This design was run with a modified .lib file in place of the original IHP SG13G2 PDK's. Gate delays, capacitances and power were changed (see the excerpt below), so these are not the results of the original IHP SG13G2. The PDK's .lef, .gds and wire RC files are unchanged.

$ cat config.mk
export PLATFORM = ihp-sg13g2
export DESIGN_NAME = keypad_scan_ctrl
export DESIGN_NICKNAME = d
export VERILOG_FILES = /design/src/rtl/keypad_scan_ctrl.sv
export SDC_FILE = /design/constraint.sdc
export NUM_CORES = 1
export LEC_CHECK = 0
export BUFFER_PORTS_ARGS = -buffer_cell sg13g2_buf_2
export CAP_MARGIN = 20
export CORE_MARGIN = 20
export CORE_UTILIZATION = 41
export CTS_CLUSTER_SIZE = 5
export DETAILED_ROUTE_END_ITERATION = 7
export HOLD_SLACK_MARGIN = 0.1
export LIB_FILES = /design/modified/sg13g2_stdcell_typ_1p20V_25C.lib
export PLACE_DENSITY = 0.62
export SLEW_MARGIN = 20
export SYNTH_ARGS = -nofsm -noshare
export SYNTH_HDL_FRONTEND = slang
export SYNTH_SLANG_ARGS = --single-unit
$ cat constraint.sdc
create_clock -name clk -period 2.1 [get_ports clk]
set_input_delay 0.105 -clock clk [delete_from_list [all_inputs] [get_ports clk]]
set_output_delay 0.105 -clock clk [all_outputs]
set_load 0.1 [all_outputs]
$ cat src/rtl/keypad_scan_ctrl.sv
// Sequenced 4x4 keypad scanner: one-cold column drive, synchronized rows,
// tick-based press/release debounce and a single-entry key buffer with ack.
module keypad_scan_ctrl #(
  parameter int SCAN_DIV  = 10000,
  parameter int DEB_COUNT = 20
) (
  input  logic       clk,
  input  logic       rst,
  input  logic [3:0] row_in,
  output logic [3:0] col_out,
  output logic [3:0] key_code,
  output logic       key_valid,
  input  logic       key_ack,
  output logic       key_down,
  output logic       overrun,
  output logic [1:0] fsm_state
);

  localparam int CW = (SCAN_DIV > 1) ? $clog2(SCAN_DIV) : 1;
  localparam int DW = $clog2(DEB_COUNT + 1);
  localparam logic [CW-1:0] TICK_LAST = CW'(SCAN_DIV - 1);
  localparam logic [DW-1:0] DEB_LAST  = DW'(DEB_COUNT - 1);
  localparam logic [DW-1:0] DEB_MAX   = DW'(DEB_COUNT);

  typedef enum logic [1:0] {
    SCAN     = 2'd0,
    DEBOUNCE = 2'd1,
    HELD     = 2'd2,
    RELEASE  = 2'd3
  } state_t;

  state_t          state, state_nxt;
  logic [3:0]      row_meta, row_s;
  logic [CW-1:0]   tick_cnt;
  logic            tick;
  logic [1:0]      col_idx, col_nxt;
  logic [1:0]      row_idx, row_nxt;
  logic [DW-1:0]   deb_cnt, deb_nxt;
  logic            emit;

  assign tick      = (tick_cnt == TICK_LAST);
  assign fsm_state = state;

  always_ff @(posedge clk) begin
    if (rst) begin
      row_meta <= 4'b1111;
      row_s    <= 4'b1111;
      tick_cnt <= '0;
    end else begin
      row_meta <= row_in;
      row_s    <= row_meta;
      tick_cnt <= tick ? '0 : tick_cnt + 1'b1;
    end
  end

  // Decisions happen only on a tick; every other cycle holds all state.
  always_comb begin
    state_nxt = state;
    col_nxt   = col_idx;
    row_nxt   = row_idx;
    deb_nxt   = deb_cnt;
    emit      = 1'b0;
    if (tick) begin
      case (state)
        SCAN: begin
          if (row_s != 4'b1111) begin
            if (!row_s[0])      row_nxt = 2'd0;
            else if (!row_s[1]) row_nxt = 2'd1;
            else if (!row_s[2]) row_nxt = 2'd2;
            else                row_nxt = 2'd3;
            deb_nxt   = '0;
            state_nxt = DEBOUNCE;
          end else begin
            col_nxt = col_idx + 2'd1;
          end
        end
        DEBOUNCE: begin
          if (!row_s[row_idx]) begin
            if (deb_cnt != DEB_MAX) deb_nxt = deb_cnt + 1'b1;
            if (deb_cnt == DEB_LAST) begin
              emit      = 1'b1;
              state_nxt = HELD;
            end
          end else begin
            col_nxt   = col_idx + 2'd1;
            state_nxt = SCAN;
          end
        end
        HELD: begin
          if (row_s[row_idx]) begin
            deb_nxt   = '0;
            state_nxt = RELEASE;
          end
        end
        RELEASE: begin
          if (row_s[row_idx]) begin
            if (deb_cnt != DEB_MAX) deb_nxt = deb_cnt + 1'b1;
            if (deb_cnt == DEB_LAST) begin
              col_nxt   = col_idx + 2'd1;
              state_nxt = SCAN;
            end
          end else begin
            state_nxt = HELD;
          end
        end
        default: state_nxt = SCAN;
      endcase
    end
  end

  always_ff @(posedge clk) begin
    if (rst) begin
      state    <= SCAN;
      col_idx  <= 2'd0;
      row_idx  <= 2'd0;
      deb_cnt  <= '0;
      col_out  <= 4'b1110;
      key_down <= 1'b0;
    end else begin
      state    <= state_nxt;
      col_idx  <= col_nxt;
      row_idx  <= row_nxt;
      deb_cnt  <= deb_nxt;
      col_out  <= ~(4'b0001 << col_nxt);
      key_down <= (state_nxt == HELD) || (state_nxt == RELEASE);
    end
  end

  // Handshake: key_valid marks an unconsumed key_code; a cycle with
  // key_valid && key_ack consumes it. An emit while a key is pending and not
  // being consumed is dropped and flagged on overrun until the next consume.
  always_ff @(posedge clk) begin
    if (rst) begin
      key_code  <= 4'h0;
      key_valid <= 1'b0;
      overrun   <= 1'b0;
    end else begin
      if (emit) begin
        if (!key_valid || key_ack) begin
          key_code  <= {row_idx, col_idx};
          key_valid <= 1'b1;
        end
      end else if (key_valid && key_ack) begin
        key_valid <= 1'b0;
      end
      if (emit && key_valid && !key_ack) overrun <= 1'b1;
      else if (key_valid && key_ack)     overrun <= 1'b0;
    end
  end

endmodule

$ cat ihp-sg13g2_excerpts/config.mk
# From ihp-sg13g2/config.mk (excerpt)
# A value set with ?= is a default, which the design's own settings replace.
export DONT_USE_CELLS += \
sg13g2_lgcp_1 \
sg13g2_sighold \
sg13g2_slgcp_1 \
sg13g2_dfrbp_2
export CORE_MARGIN ?= 17.5
export PLACE_DENSITY ?= 0.65
export MIN_ROUTING_LAYER    ?= Metal2
export MAX_ROUTING_LAYER    ?= Metal5
$ cat ihp-sg13g2_excerpts/tech.lef
# From ihp-sg13g2/lef/sg13g2_tech.lef (excerpt)
LAYER Metal2
  TYPE ROUTING ;
  DIRECTION VERTICAL ;
  PITCH 0.48 ;
  WIDTH 0.20 ;
END Metal2
LAYER Metal3
  TYPE ROUTING ;
  DIRECTION HORIZONTAL ;
  PITCH 0.42 ;
  WIDTH 0.20 ;
END Metal3
LAYER Metal4
  TYPE ROUTING ;
  DIRECTION VERTICAL ;
  PITCH 0.48 ;
  WIDTH 0.20 ;
END Metal4
LAYER Metal5
  TYPE ROUTING ;
  DIRECTION HORIZONTAL ;
  PITCH 0.42 ;
  WIDTH 0.20 ;
END Metal5
# From ihp-sg13g2/lef/sg13g2_stdcell.lef (excerpt)
SITE CoreSite
  CLASS CORE ;
  SIZE 0.48 BY 3.78 ;
END CoreSite
$ cat ihp-sg13g2_excerpts/setRC.tcl
# From ihp-sg13g2/setRC.tcl (excerpt)
# Resistance in kohm and capacitance in pF, per um of wire. Final timing uses extracted values instead.
set_layer_rc -layer Metal2 -resistance 2.53519E-03 -capacitance 1.69121E-04
set_layer_rc -layer Metal3 -resistance 1.54329E-03 -capacitance 1.82832E-04
set_layer_rc -layer Metal4 -resistance 6.31424E-04 -capacitance 1.66454E-04
set_layer_rc -layer Metal5 -resistance 6.84051E-04 -capacitance 8.57431E-05
set_wire_rc -signal -resistance 2.07259E-03 -capacitance 1.73072E-04
set_wire_rc -clock -resistance 2.48603E-03 -capacitance 1.44812E-04
$ cat ihp-sg13g2_excerpts/modified/cells.lib
/* modified .lib (not the original values) */
/* An excerpt, not the whole library; the values are the modified ones that the flow read. Cells:
   for some kinds of gate, the type with the most instances after synthesis of run 1. It also covers
   part of the worst setup path after layout of run 1. Delay tables are given for some arcs of that
   path, cut to the rows and columns near its slews and loads. Further tables are examples, with
   their first few index points only. Everything else is left out. */
/* /design/modified/sg13g2_stdcell_typ_1p20V_25C.lib (modified) */
library (sg13g2_stdcell_typ_1p20V_25C) {
  delay_model : table_lookup;
  capacitive_load_unit (1,pf);
  leakage_power_unit : "1pW";
  time_unit : "1ns";
  voltage_unit : "1V";
  nom_voltage : 1.2;
  power_lut_template (POWER_7x7ds1) {
    variable_1 : input_transition_time;
    variable_2 : total_output_net_capacitance;
  }
  lu_table_template (TIMING_DELAY_7x7ds1) {
    variable_1 : input_net_transition;
    variable_2 : total_output_net_capacitance;
  }
  power_lut_template (passive_POWER_7x1ds1) {
    variable_1 : input_transition_time;
  }
  cell (sg13g2_a21oi_1) {
    area : 9.072;
    cell_leakage_power : 144.241;
    pin (Y) {
      direction : "output";
      function : "!((A1*A2)+B1)";
      timing () {
        related_pin : "A1";
        timing_sense : negative_unate;
        timing_type : combinational;
        cell_rise (TIMING_DELAY_7x7ds1) {
          index_1 ("0.0186, 0.0966");
          index_2 ("0.001, 0.0234");
          values ( \
            "0.032368, 0.123305", \
            "0.050127, 0.145702" \
          );
        }
      }
    }
    pin (A1) {
      direction : "input";
      capacitance : 0.00322489;
    }
    pin (A2) {
      direction : "input";
      capacitance : 0.00326295;
    }
    pin (B1) {
      direction : "input";
      capacitance : 0.00307977;
    }
  }
  cell (sg13g2_and3_1) {
    area : 12.7008;
    cell_leakage_power : 164.261;
    pin (X) {
      direction : "output";
      function : "(A*B*C)";
      timing () {
        related_pin : "A";
        timing_sense : positive_unate;
        timing_type : combinational;
        cell_rise (TIMING_DELAY_7x7ds1) {
          index_1 ("0.0186, 0.0966");
          index_2 ("0.001, 0.0234");
          values ( \
            "0.0449502, 0.082754", \
            "0.06085, 0.098909" \
          );
        }
      }
    }
    pin (A) {
      direction : "input";
      capacitance : 0.00256108;
    }
    pin (B) {
      direction : "input";
      capacitance : 0.00253955;
    }
    pin (C) {
      direction : "input";
      capacitance : 0.0025477;
    }
  }
  cell (sg13g2_buf_1) {
    area : 7.2576;
    cell_leakage_power : 169.888;
    pin (X) {
      direction : "output";
      function : "A";
      timing () {
        related_pin : "A";
        timing_sense : positive_unate;
        timing_type : combinational;
        cell_rise (TIMING_DELAY_7x7ds1) {
          index_1 ("0.0186, 0.0966, 0.174");
          index_2 ("0.001, 0.0234");
          values ( \
            "0.0357846, 0.0830268", \
            "0.0597415, 0.107444", \
            "0.0747274, 0.122961" \
          );
        }
      }
    }
    pin (A) {
      direction : "input";
      capacitance : 0.00282924;
    }
  }
  cell (sg13g2_dfrbpq_1) {
    area : 48.9888;
    cell_leakage_power : 699.407;
    pin (Q) {
      direction : "output";
      function : "IQ";
      timing () {
        related_pin : "CLK";
        timing_sense : non_unate;
        timing_type : rising_edge;
        cell_fall (TIMING_DELAY_7x7ds1) {
          index_1 ("0.0186, 0.0966");
          index_2 ("0.001, 0.0234, 0.039");
          values ( \
            "0.117257, 0.15893, 0.185236", \
            "0.145839, 0.187608, 0.214018" \
          );
        }
      }
    }
    pin (CLK) {
      direction : "input";
      capacitance : 0.00373907;
      internal_power () {
        rise_power (passive_POWER_7x1ds1) {
          index_1 ("0.0186, 0.0966");
          values ( \
            "0.0154655, 0.0149247" \
          );
        }
      }
    }
    pin (D) {
      direction : "input";
      capacitance : 0.00191649;
    }
    pin (RESET_B) {
      direction : "input";
      capacitance : 0.00686699;
    }
    ff (IQ,IQN) {
      clear : "RESET_B'";
      clocked_on : "CLK";
      next_state : "D";
    }
  }
  cell (sg13g2_inv_1) {
    area : 5.4432;
    cell_leakage_power : 80.6441;
    pin (Y) {
      direction : "output";
      function : "!(A)";
      timing () {
        related_pin : "A";
        timing_sense : negative_unate;
        timing_type : combinational;
        cell_rise (TIMING_DELAY_7x7ds1) {
          index_1 ("0.0186, 0.0966");
          index_2 ("0.001, 0.0234");
          values ( \
            "0.0129558, 0.053485", \
            "0.025095, 0.0802488" \
          );
        }
      }
    }
    pin (A) {
      direction : "input";
      capacitance : 0.00326889;
    }
  }
  cell (sg13g2_mux2_1) {
    area : 18.144;
    cell_leakage_power : 325.167;
    pin (X) {
      direction : "output";
      function : "(!S*A0)+(S*A1)";
      timing () {
        related_pin : "A0";
        timing_sense : positive_unate;
        timing_type : combinational;
        cell_rise (TIMING_DELAY_7x7ds1) {
          index_1 ("0.0186, 0.0966");
          index_2 ("0.001, 0.0234");
          values ( \
            "0.0427694, 0.0810001", \
            "0.0619949, 0.100406" \
          );
        }
      }
    }
    pin (A0) {
      direction : "input";
      capacitance : 0.00266933;
    }
    pin (A1) {
      direction : "input";
      capacitance : 0.00276923;
    }
    pin (S) {
      direction : "input";
      capacitance : 0.0048483;
    }
  }
  cell (sg13g2_nand3_1) {
    area : 9.072;
    cell_leakage_power : 161.292;
    pin (Y) {
      direction : "output";
      function : "!(A*B*C)";
      timing () {
        related_pin : "B";
        timing_sense : negative_unate;
        timing_type : combinational;
        cell_fall (TIMING_DELAY_7x7ds1) {
          index_1 ("0.0966, 0.174, 0.3294");
          index_2 ("0.001, 0.0234, 0.039");
          values ( \
            "0.0475805, 0.133839, 0.189921", \
            "0.0578621, 0.152767, 0.209828", \
            "0.0717252, 0.185116, 0.246608" \
          );
        }
      }
      internal_power () {
        related_pin : "C";
        rise_power (POWER_7x7ds1) {
          index_1 ("0.0186, 0.0966, 0.174");
          index_2 ("0.001, 0.0234, 0.039");
          values ( \
            "0.00409793, 0.0041187, 0.00404967", \
            "0.003728, 0.00393279, 0.00392269", \
            "0.00383235, 0.00383451, 0.0038899" \
          );
        }
      }
    }
    pin (A) {
      direction : "input";
      capacitance : 0.00359971;
    }
    pin (B) {
      direction : "input";
      capacitance : 0.00376186;
    }
    pin (C) {
      direction : "input";
      capacitance : 0.00372396;
    }
  }
  cell (sg13g2_nor2_1) {
    area : 7.2576;
    cell_leakage_power : 92.0451;
    pin (Y) {
      direction : "output";
      function : "!(A+B)";
      timing () {
        related_pin : "A";
        timing_sense : negative_unate;
        timing_type : combinational;
        cell_rise (TIMING_DELAY_7x7ds1) {
          index_1 ("0.0966, 0.174, 0.3294");
          index_2 ("0.0234, 0.039");
          values ( \
            "0.185676, 0.26765", \
            "0.210388, 0.293408", \
            "0.253857, 0.342716" \
          );
        }
        cell_fall (TIMING_DELAY_7x7ds1) {
          index_1 ("0.174, 0.3294");
          index_2 ("0.001, 0.0234");
          values ( \
            "0.0605267, 0.144367", \
            "0.0788886, 0.192965" \
          );
        }
      }
      internal_power () {
        related_pin : "B";
        rise_power (POWER_7x7ds1) {
          index_1 ("0.0186, 0.0966, 0.174");
          index_2 ("0.001, 0.0234, 0.039");
          values ( \
            "0.00352113, 0.00417972, 0.00418367", \
            "0.00338963, 0.00378045, 0.00383644", \
            "0.00363253, 0.00374558, 0.00377559" \
          );
        }
      }
    }
    pin (A) {
      direction : "input";
      capacitance : 0.00437858;
    }
    pin (B) {
      direction : "input";
      capacitance : 0.00420345;
    }
  }
  cell (sg13g2_nor4_1) {
    area : 10.8864;
    pin (Y) {
      direction : "output";
      function : "!(A+B+C+D)";
      timing () {
        related_pin : "D";
        timing_sense : negative_unate;
        timing_type : combinational;
        cell_rise (TIMING_DELAY_7x7ds1) {
          index_1 ("0.0186, 0.0966");
          index_2 ("0.001, 0.0234");
          values ( \
            "0.064867, 0.310022", \
            "0.0871238, 0.333206" \
          );
        }
      }
    }
    pin (A) {
      direction : "input";
      capacitance : 0.00430092;
    }
    pin (B) {
      direction : "input";
      capacitance : 0.00432432;
    }
    pin (C) {
      direction : "input";
      capacitance : 0.00428016;
    }
    pin (D) {
      direction : "input";
      capacitance : 0.00407893;
    }
  }
  cell (sg13g2_nor4_2) {
    area : 21.7728;
    pin (Y) {
      direction : "output";
      function : "!(A+B+C+D)";
      timing () {
        related_pin : "A";
        timing_sense : negative_unate;
        timing_type : combinational;
        cell_rise (TIMING_DELAY_7x7ds1) {
          index_1 ("0.0186, 0.0966");
          index_2 ("0.001, 0.0468, 0.078");
          values ( \
            "0.101196, 0.351364, 0.51915", \
            "0.124361, 0.375029, 0.543417" \
          );
        }
      }
    }
    pin (A) {
      direction : "input";
      capacitance : 0.00829279;
    }
    pin (B) {
      direction : "input";
      capacitance : 0.00823271;
    }
    pin (C) {
      direction : "input";
      capacitance : 0.00816777;
    }
    pin (D) {
      direction : "input";
      capacitance : 0.00796892;
    }
  }
  cell (sg13g2_o21ai_1) {
    area : 9.072;
    cell_leakage_power : 153.234;
    pin (Y) {
      direction : "output";
      function : "!((A1+A2)*B1)";
      timing () {
        related_pin : "A1";
        timing_sense : negative_unate;
        timing_type : combinational;
        cell_rise (TIMING_DELAY_7x7ds1) {
          index_1 ("0.0186, 0.0966, 0.174");
          index_2 ("0.001, 0.0234");
          values ( \
            "0.0367628, 0.122995", \
            "0.0524416, 0.140818", \
            "0.0626362, 0.156071" \
          );
        }
      }
    }
    pin (A1) {
      direction : "input";
      capacitance : 0.00495618;
    }
    pin (A2) {
      direction : "input";
      capacitance : 0.00491068;
    }
    pin (B1) {
      direction : "input";
      capacitance : 0.00471816;
    }
  }
  cell (sg13g2_or2_1) {
    area : 9.072;
    cell_leakage_power : 197.619;
    pin (X) {
      direction : "output";
      function : "(A+B)";
      timing () {
        related_pin : "A";
        timing_sense : positive_unate;
        timing_type : combinational;
        cell_rise (TIMING_DELAY_7x7ds1) {
          index_1 ("0.0186, 0.0966, 0.174");
          index_2 ("0.001, 0.0234, 0.039");
          values ( \
            "0.0428387, 0.0929792, 0.125988", \
            "0.0710831, 0.121621, 0.154671", \
            "0.0892977, 0.140497, 0.173515" \
          );
        }
      }
    }
    pin (A) {
      direction : "input";
      capacitance : 0.00353031;
    }
    pin (B) {
      direction : "input";
      capacitance : 0.00328488;
    }
  }
  cell (sg13g2_tiehi) {
    area : 7.2576;
    cell_leakage_power : 78.9699;
    pin (L_HI) {
      direction : "output";
      function : "1";
    }
  }
  cell (sg13g2_xor2_1) {
    area : 14.5152;
    cell_leakage_power : 334.519;
    pin (X) {
      direction : "output";
      function : "(A^B)";
      timing () {
        related_pin : "A";
        timing_sense : non_unate;
        timing_type : combinational;
        cell_rise (TIMING_DELAY_7x7ds1) {
          index_1 ("0.0186, 0.0966");
          index_2 ("0.001, 0.0234");
          values ( \
            "0.0311249, 0.101054", \
            "0.04629, 0.118597" \
          );
        }
      }
    }
    pin (A) {
      direction : "input";
      capacitance : 0.0063198;
    }
    pin (B) {
      direction : "input";
      capacitance : 0.00564917;
    }
  }
}
Results with the modified .lib:
Yosys cells after proc, flatten, opt, wreduce, memory -nomap -nowiden
Index checks and enable logic that the tools add are counted.
Word-level totals
  bits in registers: 44
  input bits: 7
  output and inout port bits: 13
  logic and storage cells: 80
Cells by class
  $add $sub $neg: 3
  order comparisons: 1
  equality and inequality tests: 14
  shifts and indexed selects: 1
  multiplexer cells: 33
  bitwise logic cells: 1
  reductions and logical operators: 15
Operators with widths (number)
  $mux 2: 14
  $mux 5: 5
  $pmux 5 s4: 1
  $add 14x1->14 const B: 1
  $eq 14x14->1 const B: 1
  $mux 1: 10
  $eq 2x2->1 const B: 4
  $ne 2x2->1 const B: 4
  $pmux 2 s4: 1
  $pmux 2 s3: 1
  $add 5x1->5 const B: 1
  $eq 5x5->1 const B: 1
  $ne 5x5->1 const B: 1
  $reduce_and 5->1: 1
  $ne 4x4->1 const B: 1
  $not 4->4: 1
  $reduce_and 2->1: 2
  $reduce_bool 2->1: 2
  $shl 1x2->4 const A: 1
  $logic_and 1x1->1: 3
  $lt 2x3->1 const B: 1
  $reduce_and 3->1: 1
  $add 2x1->2 const B: 1
  $bmux 1 s2: 1
  other kinds (6): 8

Depth between registers and ports, before layout
Gate-level depths: netlist of run 1.
  depth after elaboration: 8
  mapped depth: 6
  mapped depth without buffers: 5

Worst setup path after synthesis of run 1
Ideal clock, no wire load.
  kind: reg-to-reg
  from: reg state[0], in the netlist fsm_state[0]
  to: reg deb_cnt[4]
  arrival: 934 ps
  slack: 1075 ps
  stages on the path, launching flop included: 6
  path buffers: 1
  clock period less this slack: 1025 ps
  cells stage by stage: dfrbpq_1 buf_1 nor3_1 nor4_2 a21o_1 nand3_1
Between the ends
  longest elaborated chain between the ends: 3
  elaborated cells on any way between the ends: 10
  classes of those cells: eq/ne (7); mux (1); reduce/logical (2)
RTL lines
  start: declaration: RTL line 32  | state_t state, state_nxt;
  start signal: assignment: RTL line 120  | state <= state_nxt;
  $eq 2x1->1, or another cell as far along: RTL line 64  | case (state)
  $ne 2x2->1 (no line)
  $reduce_and 5->1 (no line)
  end signal: assignment: RTL line 123  | deb_cnt <= deb_nxt;
  end: declaration: RTL line 38  | logic [DW-1:0] deb_cnt, deb_nxt;
Several ways; a longest one is shown, not always the timed one.
A chain may end at the register's enable or synchronous reset.

Worst setup path after layout of run 1
  from: reg tick_cnt[4]
  to: reg col_out[0]
Between the ends
  longest elaborated chain between the ends: 4
RTL lines
  start: declaration: RTL line 34  | logic [CW-1:0] tick_cnt;
  start signal: assignment: RTL line 52  | tick_cnt <= tick ? '0 : tick_cnt + 1'b1;
  $eq 14x14->1: RTL line 41  | assign tick = (tick_cnt == TICK_LAST);
  $mux 2: RTL line 63  | if (tick) begin
  $shl 1x2->4: RTL line 124  | col_out <= ~(4'b0001 << col_nxt);
  $not 4->4: RTL line 124
  end signal: assignment: RTL line 124
  end: declaration: RTL line 10  | output logic [3:0] col_out,
Every way passes these cells.

Use of the excerpt's cells after synthesis of run 1
Instances and area
  dfrbpq_1: number 43, area of all instances 2106.5 sq um
  nor2_1: number 28, area of all instances 203.2 sq um
  nand3_1: number 21, area of all instances 190.5 sq um
  o21ai_1: number 12, area of all instances 108.9 sq um
  a21oi_1: number 10, area of all instances 90.7 sq um
  xor2_1: number 9, area of all instances 130.6 sq um
  or2_1: number 9, area of all instances 81.6 sq um
  buf_1: number 9, area of all instances 65.3 sq um
  mux2_1: number 8, area of all instances 145.2 sq um
  inv_1: number 7, area of all instances 38.1 sq um
  and3_1: number 5, area of all instances 63.5 sq um
  nor4_2: number 3, area of all instances 65.3 sq um
  nor4_1: number 3, area of all instances 32.7 sq um
  tiehi: number 1, area of all instances 7.3 sq um
  types not in the excerpt (12): number 62, area of all instances 651.4 sq um
  all cells: number 230, area of all instances 3980.8 sq um

Cell delays on the worst setup path of the routed design of run 1
With extracted wires. A load is pins plus wire; the timer also models wire resistance, so a delay can differ from the table's value at that load.
Start of the path
  kind: reg-to-reg
  launch clock arrival: 0.1678 ns
Arc by arc
  dfrbpq_1: timing arc CLK->Q, edge in and out rise->fall, wire delay to the input 0.0000 ns, input transition 0.0352 ns, load capacitance 0.0349 pF, arc delay 0.1842 ns
  nor4_2: timing arc A->Y, edge in and out fall->rise, wire delay to the input 0.0005 ns, input transition 0.0853 ns, load capacitance 0.0123 pF, arc delay 0.1826 ns
  nand3_1: timing arc B->Y, edge in and out rise->fall, wire delay to the input 0.0001 ns, input transition 0.1462 ns, load capacitance 0.0270 pF, arc delay 0.1588 ns
  nor2_1: timing arc A->Y, edge in and out fall->rise, wire delay to the input 0.0005 ns, input transition 0.1456 ns, load capacitance 0.0274 pF, arc delay 0.2226 ns
  nor2_1: timing arc A->Y, edge in and out rise->fall, wire delay to the input 0.0002 ns, input transition 0.2189 ns, load capacitance 0.0045 pF, arc delay 0.0804 ns
  nor4_1: timing arc D->Y, edge in and out fall->rise, wire delay to the input 0.0000 ns, input transition 0.0536 ns, load capacitance 0.0033 pF, arc delay 0.0998 ns
At the end point
  arrival: 1.0976 ns
  data required time: 2.1614 ns
  slack: 1.0637 ns

Results with the modified .lib:
==> flow_metrics.env, run 1 <==
export IMPL_min_path_type="input pin to flip-flop"
export IMPL_required_ns=2.16
export IMPL_wirelength_um=5830
export IMPL_worstSkewPairLatency_ns=0.17
export IMPL_overflow=0
export IMPL_timing_fmax_ghz=0.965
export IMPL_wirelength_metal2_um=3220
export IMPL_rsz0062_at_grt="no"
export IMPL_min_period_over_period=0.493
export IMPL_drv_fanout=0
export IMPL_vias=1708
export IMPL_slowest_stage="nor2_1"
export IMPL_dieHeight_um=139
export IMPL_cts_tree="done"
export IMPL_root_buffer="buf_4"
export IMPL_metal4WireLength_um=105
export IMPL_gp_congestion=0.476
export IMPL_end_kind="flip-flop"
export IMPL_post_drt_wl_per_cell_um=19.0
export IMPL_antenna_cells=0
export IMPL_initial_core_util=0.430
export IMPL_drc_errors=0
export IMPL_avgSynthCellArea_um2=17.3
export IMPL_power_density_nw_per_um2=436
export IMPL_finalNonFillerCells=307
export IMPL_cts_buffers=9
export IMPL_grt_usage=0.0434
export IMPL_wl_metal3_um=2490
export IMPL_viasPerCell=5.56
export IMPL_postCtsSetupRepairBufs=0
export IMPL_cts_sinks=43
export IMPL_firstDrtPassIters=4
export IMPL_max_stage_delay_ns=0.22
export IMPL_grt_max_degree=9
export IMPL_die_area_um2=19200
export IMPL_worst_setup_path_start_kind="flip-flop"
export IMPL_crit_arrival_ns=1.10
export IMPL_num_rows=25
export IMPL_cap_violations=0
export IMPL_crit_fanout=6
export IMPL_grt_pass1_wl_um=9500
export IMPL_ios=20
export IMPL_die_w_um=139
export IMPL_setup_violations_final=0
export IMPL_drtAntennaViolNets=0
export IMPL_status="complete, no violations"
export IMPL_fin_crit_ns=1.04
export IMPL_tightest_slew_ns=0.267
export IMPL_hold_viol=0
export IMPL_area_delta_synth_final_pct=17.9
export IMPL_syn_cell_area_um2=3980
export IMPL_multi_input_area_um2=1760
export IMPL_relSlewSlack=0.894
export IMPL_ys_seq_elements=43
export IMPL_grt_pass1_vias=1703
export IMPL_tap_cells=0
export IMPL_dp_hpwl_um=4330
export IMPL_antenna_found_initial=0
export IMPL_p_leak_nw=414
export IMPL_drt_iter0_drc=72
export IMPL_finalNetCount=311
export IMPL_yosysWarnings=1
export IMPL_vdd_drop_max_mv=3.49
export IMPL_seqCellArea_um2=2110
export IMPL_htree_levels=3
export IMPL_cts_buffer_depth=2
export IMPL_synth_seq_area_share=0.529
export IMPL_top_layer_used="Metal5"
export IMPL_clk_pin_slew_worst_paths_ns=0.04
export IMPL_dp_cells=288
export IMPL_synthDistinctLibCells=26
export IMPL_n_fill_cell=535
export IMPL_drv_slew=0
export IMPL_skew_ns=0.00252
export IMPL_core_um2=9250
export IMPL_layout_drive_gt1_share=0.117
export IMPL_portBuffers=19
export IMPL_path_class="flip-flop to flip-flop"
export IMPL_path_cells="nor4_2 -> nand3_1 -> nor2_1 -> nor2_1 -> nor4_1"
export IMPL_crit_top_cell="nor2_1"
export IMPL_synth_cells=230
export IMPL_tns_ns=0
## kinds of logic (layout without fill, tap and decap cells)
| family | count (synthesis) | count (layout) | synth area share |
|---|---|---|---|
| AND/OR/NAND/NOR | 123 | 123 | 0.289 |
| buffers and inverters | 16 | 51 | 0.0260 |
| multiplexers | 9 | 9 | 0.0460 |
| AO/OA/AOI/OAI | 25 | 25 | 0.0602 |
| other | 1 | 43 | 0.00182 |
| XOR/XNOR | 13 | 13 | 0.0474 |
| flip-flops | 43 | 43 | 0.529 |
## registers in the layout, summed over array words and instances, names as in the netlist, 2 cells and up
name	flops
col_idx	2
col_out	4
deb_cnt	5
key_code	4
row_idx	2
row_meta	4
row_s	4
tick_cnt	14
## cell type report
type,count,share of cell area
clock buffers,14,0.0375
inverters,7,0.00812
multi-input cells,170,0.376
tie cells,43,0.0665
flip-flops and latches,43,0.449
repair buffers,30,0.0634
## report_power, final
part	internal, mW	total [mW]	switching, mW
sequential	1.54	1.54	0.00643
clock	0.225	0.446	0.221
combinational	0.0247	0.0575	0.0327
## timing repair
action,4_1_cts,5_1_grt
endpoints found under the hold margin,6,0
gates resized for setup,0,0
hold buffers,5,0
## worst max-delay path, delay by kind of cell, from the launching register on
kind / cells / cell delay (ns)
DFF: 1 / 0.18
and+or+nand+nor: 5 / 0.74
## metrics by stage
step           total power, mW  area, um2   util  setup slack [ns]  hold WS, ns
6_report                  2.05       4690  0.507              1.06        0.113
5_1_grt                   2.10       4690  0.507             0.968        0.102
4_1_cts                   2.06       4690  0.507              1.05        0.106
3_5_place_dp              1.61       4440  0.479              1.06        0.206
3_3_place_gp              1.61       4440  0.479              1.09        0.206
2_1_floorplan             1.60       4290      -              1.08        0.186
## cell usage after synthesis
library cell   n  area share
a21oi_1       10       0.023
tiehi          1      0.0018
xor2_1         9       0.033
xnor2_1        4       0.015
dfrbpq_1      43        0.53
inv_1          7      0.0096
mux2_1         8       0.036
nand2b_1       8       0.018
a221oi_1       1      0.0036
nor4_1         3      0.0082
and4_1         4       0.015
nor2_1        28       0.051
nor2b_1        3      0.0068
or2_1          9       0.021
nand4_1       13       0.036
a21o_1         2      0.0064
nand3_1       21       0.048
mux4_1         1      0.0096
nor4_2         3       0.016
buf_1          9       0.016
o21ai_1       12       0.027
nand2_1       15       0.027
nor3_1         6       0.014
nand3b_1       2      0.0064
and2_1         3      0.0068
and3_1         5       0.016
## layout by cell type, fill, tap and decap left out
cell / count
buf_1: 6
nand2b_1: 8
nand3b_1: 2
nor2b_1: 3
nor2_1: 28
buf_2: 24
xnor2_1: 4
dfrbpq_1: 43
a21oi_1: 10
or2_1: 9
nor4_2: 3
and3_1: 5
mux4_1: 1
tiehi: 43
and2_1: 3
nor3_1: 6
nand2_1: 15
a21o_1: 2
inv_1: 7
mux2_1: 8
nor4_1: 3
dlygate4sd3_1: 5
buf_4: 9
nand3_1: 21
xor2_1: 9
a221oi_1: 1
o21ai_1: 12
and4_1: 4
nand4_1: 13
## routing by layer
layer / global-route usage / up-vias
Metal5: 0 / -
Metal4: 0 / 2
Metal3: 0.0653 / 20
Metal2: 0.114 / 740
Metal1: - / 946
## worst paths after layout
| kind | start | endpoint | slack, ns | depth (start not counted) |
|---|---|---|---|---|
| worst max-delay path | tick_cnt[4] | col_out[0] | 1.06 | 5 |
| worst max register to register | tick_cnt[4] | col_out[0] | 1.06 | 5 |
| worst min-delay path | key_ack | overrun | 0.11 | 3 |
| worst min register to register | row_meta[1] | row_s[1] | 0.22 | 1 |
Power figures use the tool's default switching activity.
==> run 2: changes to the inputs <==
==> constraint.sdc (replaced) <==
create_clock -name clk -period 0.98 [get_ports clk]
set_input_delay 0.049 -clock clk [delete_from_list [all_inputs] [get_ports clk]]
set_output_delay 0.049 -clock clk [all_outputs]
set_load 0.1 [all_outputs]
Results with the modified .lib:
==> flow_metrics.env, run 2 (synthesis results as in run 1) <==
export IMPL_metal4WireLength_um=170
export IMPL_worstSkewPairLatency_ns=0.17
export IMPL_largest_register="tick_cnt"
export IMPL_finalNetCount=327
export IMPL_rsz0062_at_grt="no"
export IMPL_crit_arrival_ns=1.00
export IMPL_drv_slew=0
export IMPL_drt_iter0_drc=77
export IMPL_layout_drive_gt1_share=0.136
export IMPL_internal_power_mw=3.83
export IMPL_grt_max_degree=9
export IMPL_dp_slack_ns=0.0268
export IMPL_vias=1789
export IMPL_timing_fmax_ghz=1.10
export IMPL_regToRegStartpoint="tick_cnt[11]"
export IMPL_wirelength_metal2_um=3500
export IMPL_tap_cells=0
export IMPL_drtAntennaViolNets=0
export IMPL_min_to="row_s[3]"
export IMPL_dp_hpwl_um=4650
export IMPL_post_drt_wl_per_cell_um=19.1
export IMPL_tns_ns=0
export IMPL_pwr_share_comb=0.031
export IMPL_largest_reg_flops=14
export IMPL_status="complete, no violations"
export IMPL_skew_ns=0.00490
export IMPL_required_ns=1.06
export IMPL_relSlewSlack=0.906
export IMPL_cap_violations=0
export IMPL_post_dp_cell_area_um2=4550
export IMPL_r2r_end="deb_cnt[0]"
export IMPL_path_class="flip-flop to flip-flop"
export IMPL_overflow=0
export IMPL_cts_sinks=43
export IMPL_setup_slack_ns=0.0692
export IMPL_layout_common_cells="tiehi (43), dfrbpq_1 (42), nor2_1 (28), buf_2 (28), nand3_1 (21)"
export IMPL_crit_fanout=5
export IMPL_swShare=0.127
export IMPL_seqPwrFrac=0.753
export IMPL_hold_viol=0
export IMPL_area_delta_synth_final_pct=22.2
export IMPL_grt_usage=0.0468
export IMPL_hp_start="row_meta[3]"
export IMPL_dp_cells=300
export IMPL_reg_top3="tick_cnt: 14 flops, deb_cnt: 5 flops"
export IMPL_cts_buffers=9
export IMPL_drc_errors=0
export IMPL_grt_pass1_vias=1754
export IMPL_gp_congestion=0.474
export IMPL_viasPerCell=5.54
export IMPL_firstDrtPassIters=4
export IMPL_htree_levels=3
export IMPL_cts_buffer_depth=2
export IMPL_die_w_um=139
export IMPL_grt_pass1_wl_um=10200
export IMPL_antenna_found_initial=0
export IMPL_root_buffer="buf_4"
export IMPL_die_area_um2=19200
export IMPL_cts_tree="done"
export IMPL_drv_fanout=0
export IMPL_end_kind="flip-flop"
export IMPL_vdd_drop_max_mv=11.1
export IMPL_reg2regPathDepth=7
export IMPL_worst_setup_path_start_kind="flip-flop"
export IMPL_setup_violations_final=0
export IMPL_hold_depth=1
export IMPL_ios=20
export IMPL_power_density_nw_per_um2=903
export IMPL_min_period_over_period=0.929
export IMPL_antenna_cells=0
export IMPL_tightest_slew_ns=0.235
export IMPL_num_rows=25
export IMPL_portBuffers=19
export IMPL_p_sw_mw=0.557
export IMPL_dieHeight_um=139
export IMPL_mostFrequentLayoutCell="tiehi"
export IMPL_r2r_slack_ns=0.07
export IMPL_p_leak_nw=398
export IMPL_initial_core_util=0.430
export IMPL_final_area_um2=4860
export IMPL_finalNonFillerCells=323
export IMPL_wl_metal3_um=2500
export IMPL_fin_crit_ns=0.911
export IMPL_power_mw=4.39
export IMPL_wirelength_um=6180
export IMPL_core_um2=9250
export IMPL_clockPowerShare=0.216
export IMPL_clk_pin_slew_worst_paths_ns=0.04
export IMPL_min_path_type="flip-flop to flip-flop"
==> run 2: how the worst max path moves through the flow <==
stage	endpoint	slack (ns)	start
after floorplan	col_out[0]	0.03	key_down
after global placement	deb_cnt[1]	0.06	tick_cnt[11]
after detailed placement	deb_cnt[1]	0.03	tick_cnt[11]
after CTS	deb_cnt[1]	0.02	tick_cnt[11]
after global routing	row_idx[0]	0.006	tick_cnt[11]
final	deb_cnt[0]	0.07	tick_cnt[11]
==> run 2: layout make-up <==
| class | instances | area, um2 |
|---|---|---|
| Sequential cell | 43 | 2110 |
| Timing Repair Buffer | 46 | 446 |
| Clock buffer | 14 | 176 |
| Tie cell | 43 | 312 |
| Inverter | 7 | 38.1 |
| Fill cell | 541 | 4390 |
| Multi-Input combinational cell | 170 | 1780 |
==> run 2: worst max-delay path, cell delays in order (launching register included) <==
cell	delay, ns
dfrbpq_1	0.17
nor4_2	0.16
nand4_1	0.08
buf_2	0.08
nor4_2	0.13
buf_2	0.09
a21oi_1	0.05
mux2_1	0.07
==> run 2: power by group through the flow <==
stage          registers, mW  logic (mW)  clock network [mW]
2_1_floorplan           3.34      0.0876                   0
3_3_place_gp            3.34       0.115                   0
5_1_grt                 3.30       0.148                1.05
4_1_cts                 3.31       0.132               0.995
3_5_place_dp            3.34       0.116                   0
6_report                3.31       0.134               0.950
==> run 2: routing by layer <==
layer | GRT usage | vias up | part of all wire
Metal4 | 0.00145 | 2 | 0.028
Metal1 | - | 986 | -
Metal2 | 0.122 | 770 | 0.57
Metal5 | 0 | - | 0.0018
Metal3 | 0.0700 | 31 | 0.40
==> run 2: what timing repair did <==
action,4_1_cts,5_1_grt
gates resized for setup,0,3
setup buffers,0,3
setup endpoints to repair,0,6
endpoints found under the hold margin,14,0
hold buffers,6,0
==> run 2: through the flow <==
step           hold slack (ns)   util
4_1_cts                  0.218  0.521
3_3_place_gp             0.173  0.491
3_5_place_dp             0.174  0.491
5_1_grt                  0.223  0.525
6_report                 0.216  0.525
2_1_floorplan            0.130      -
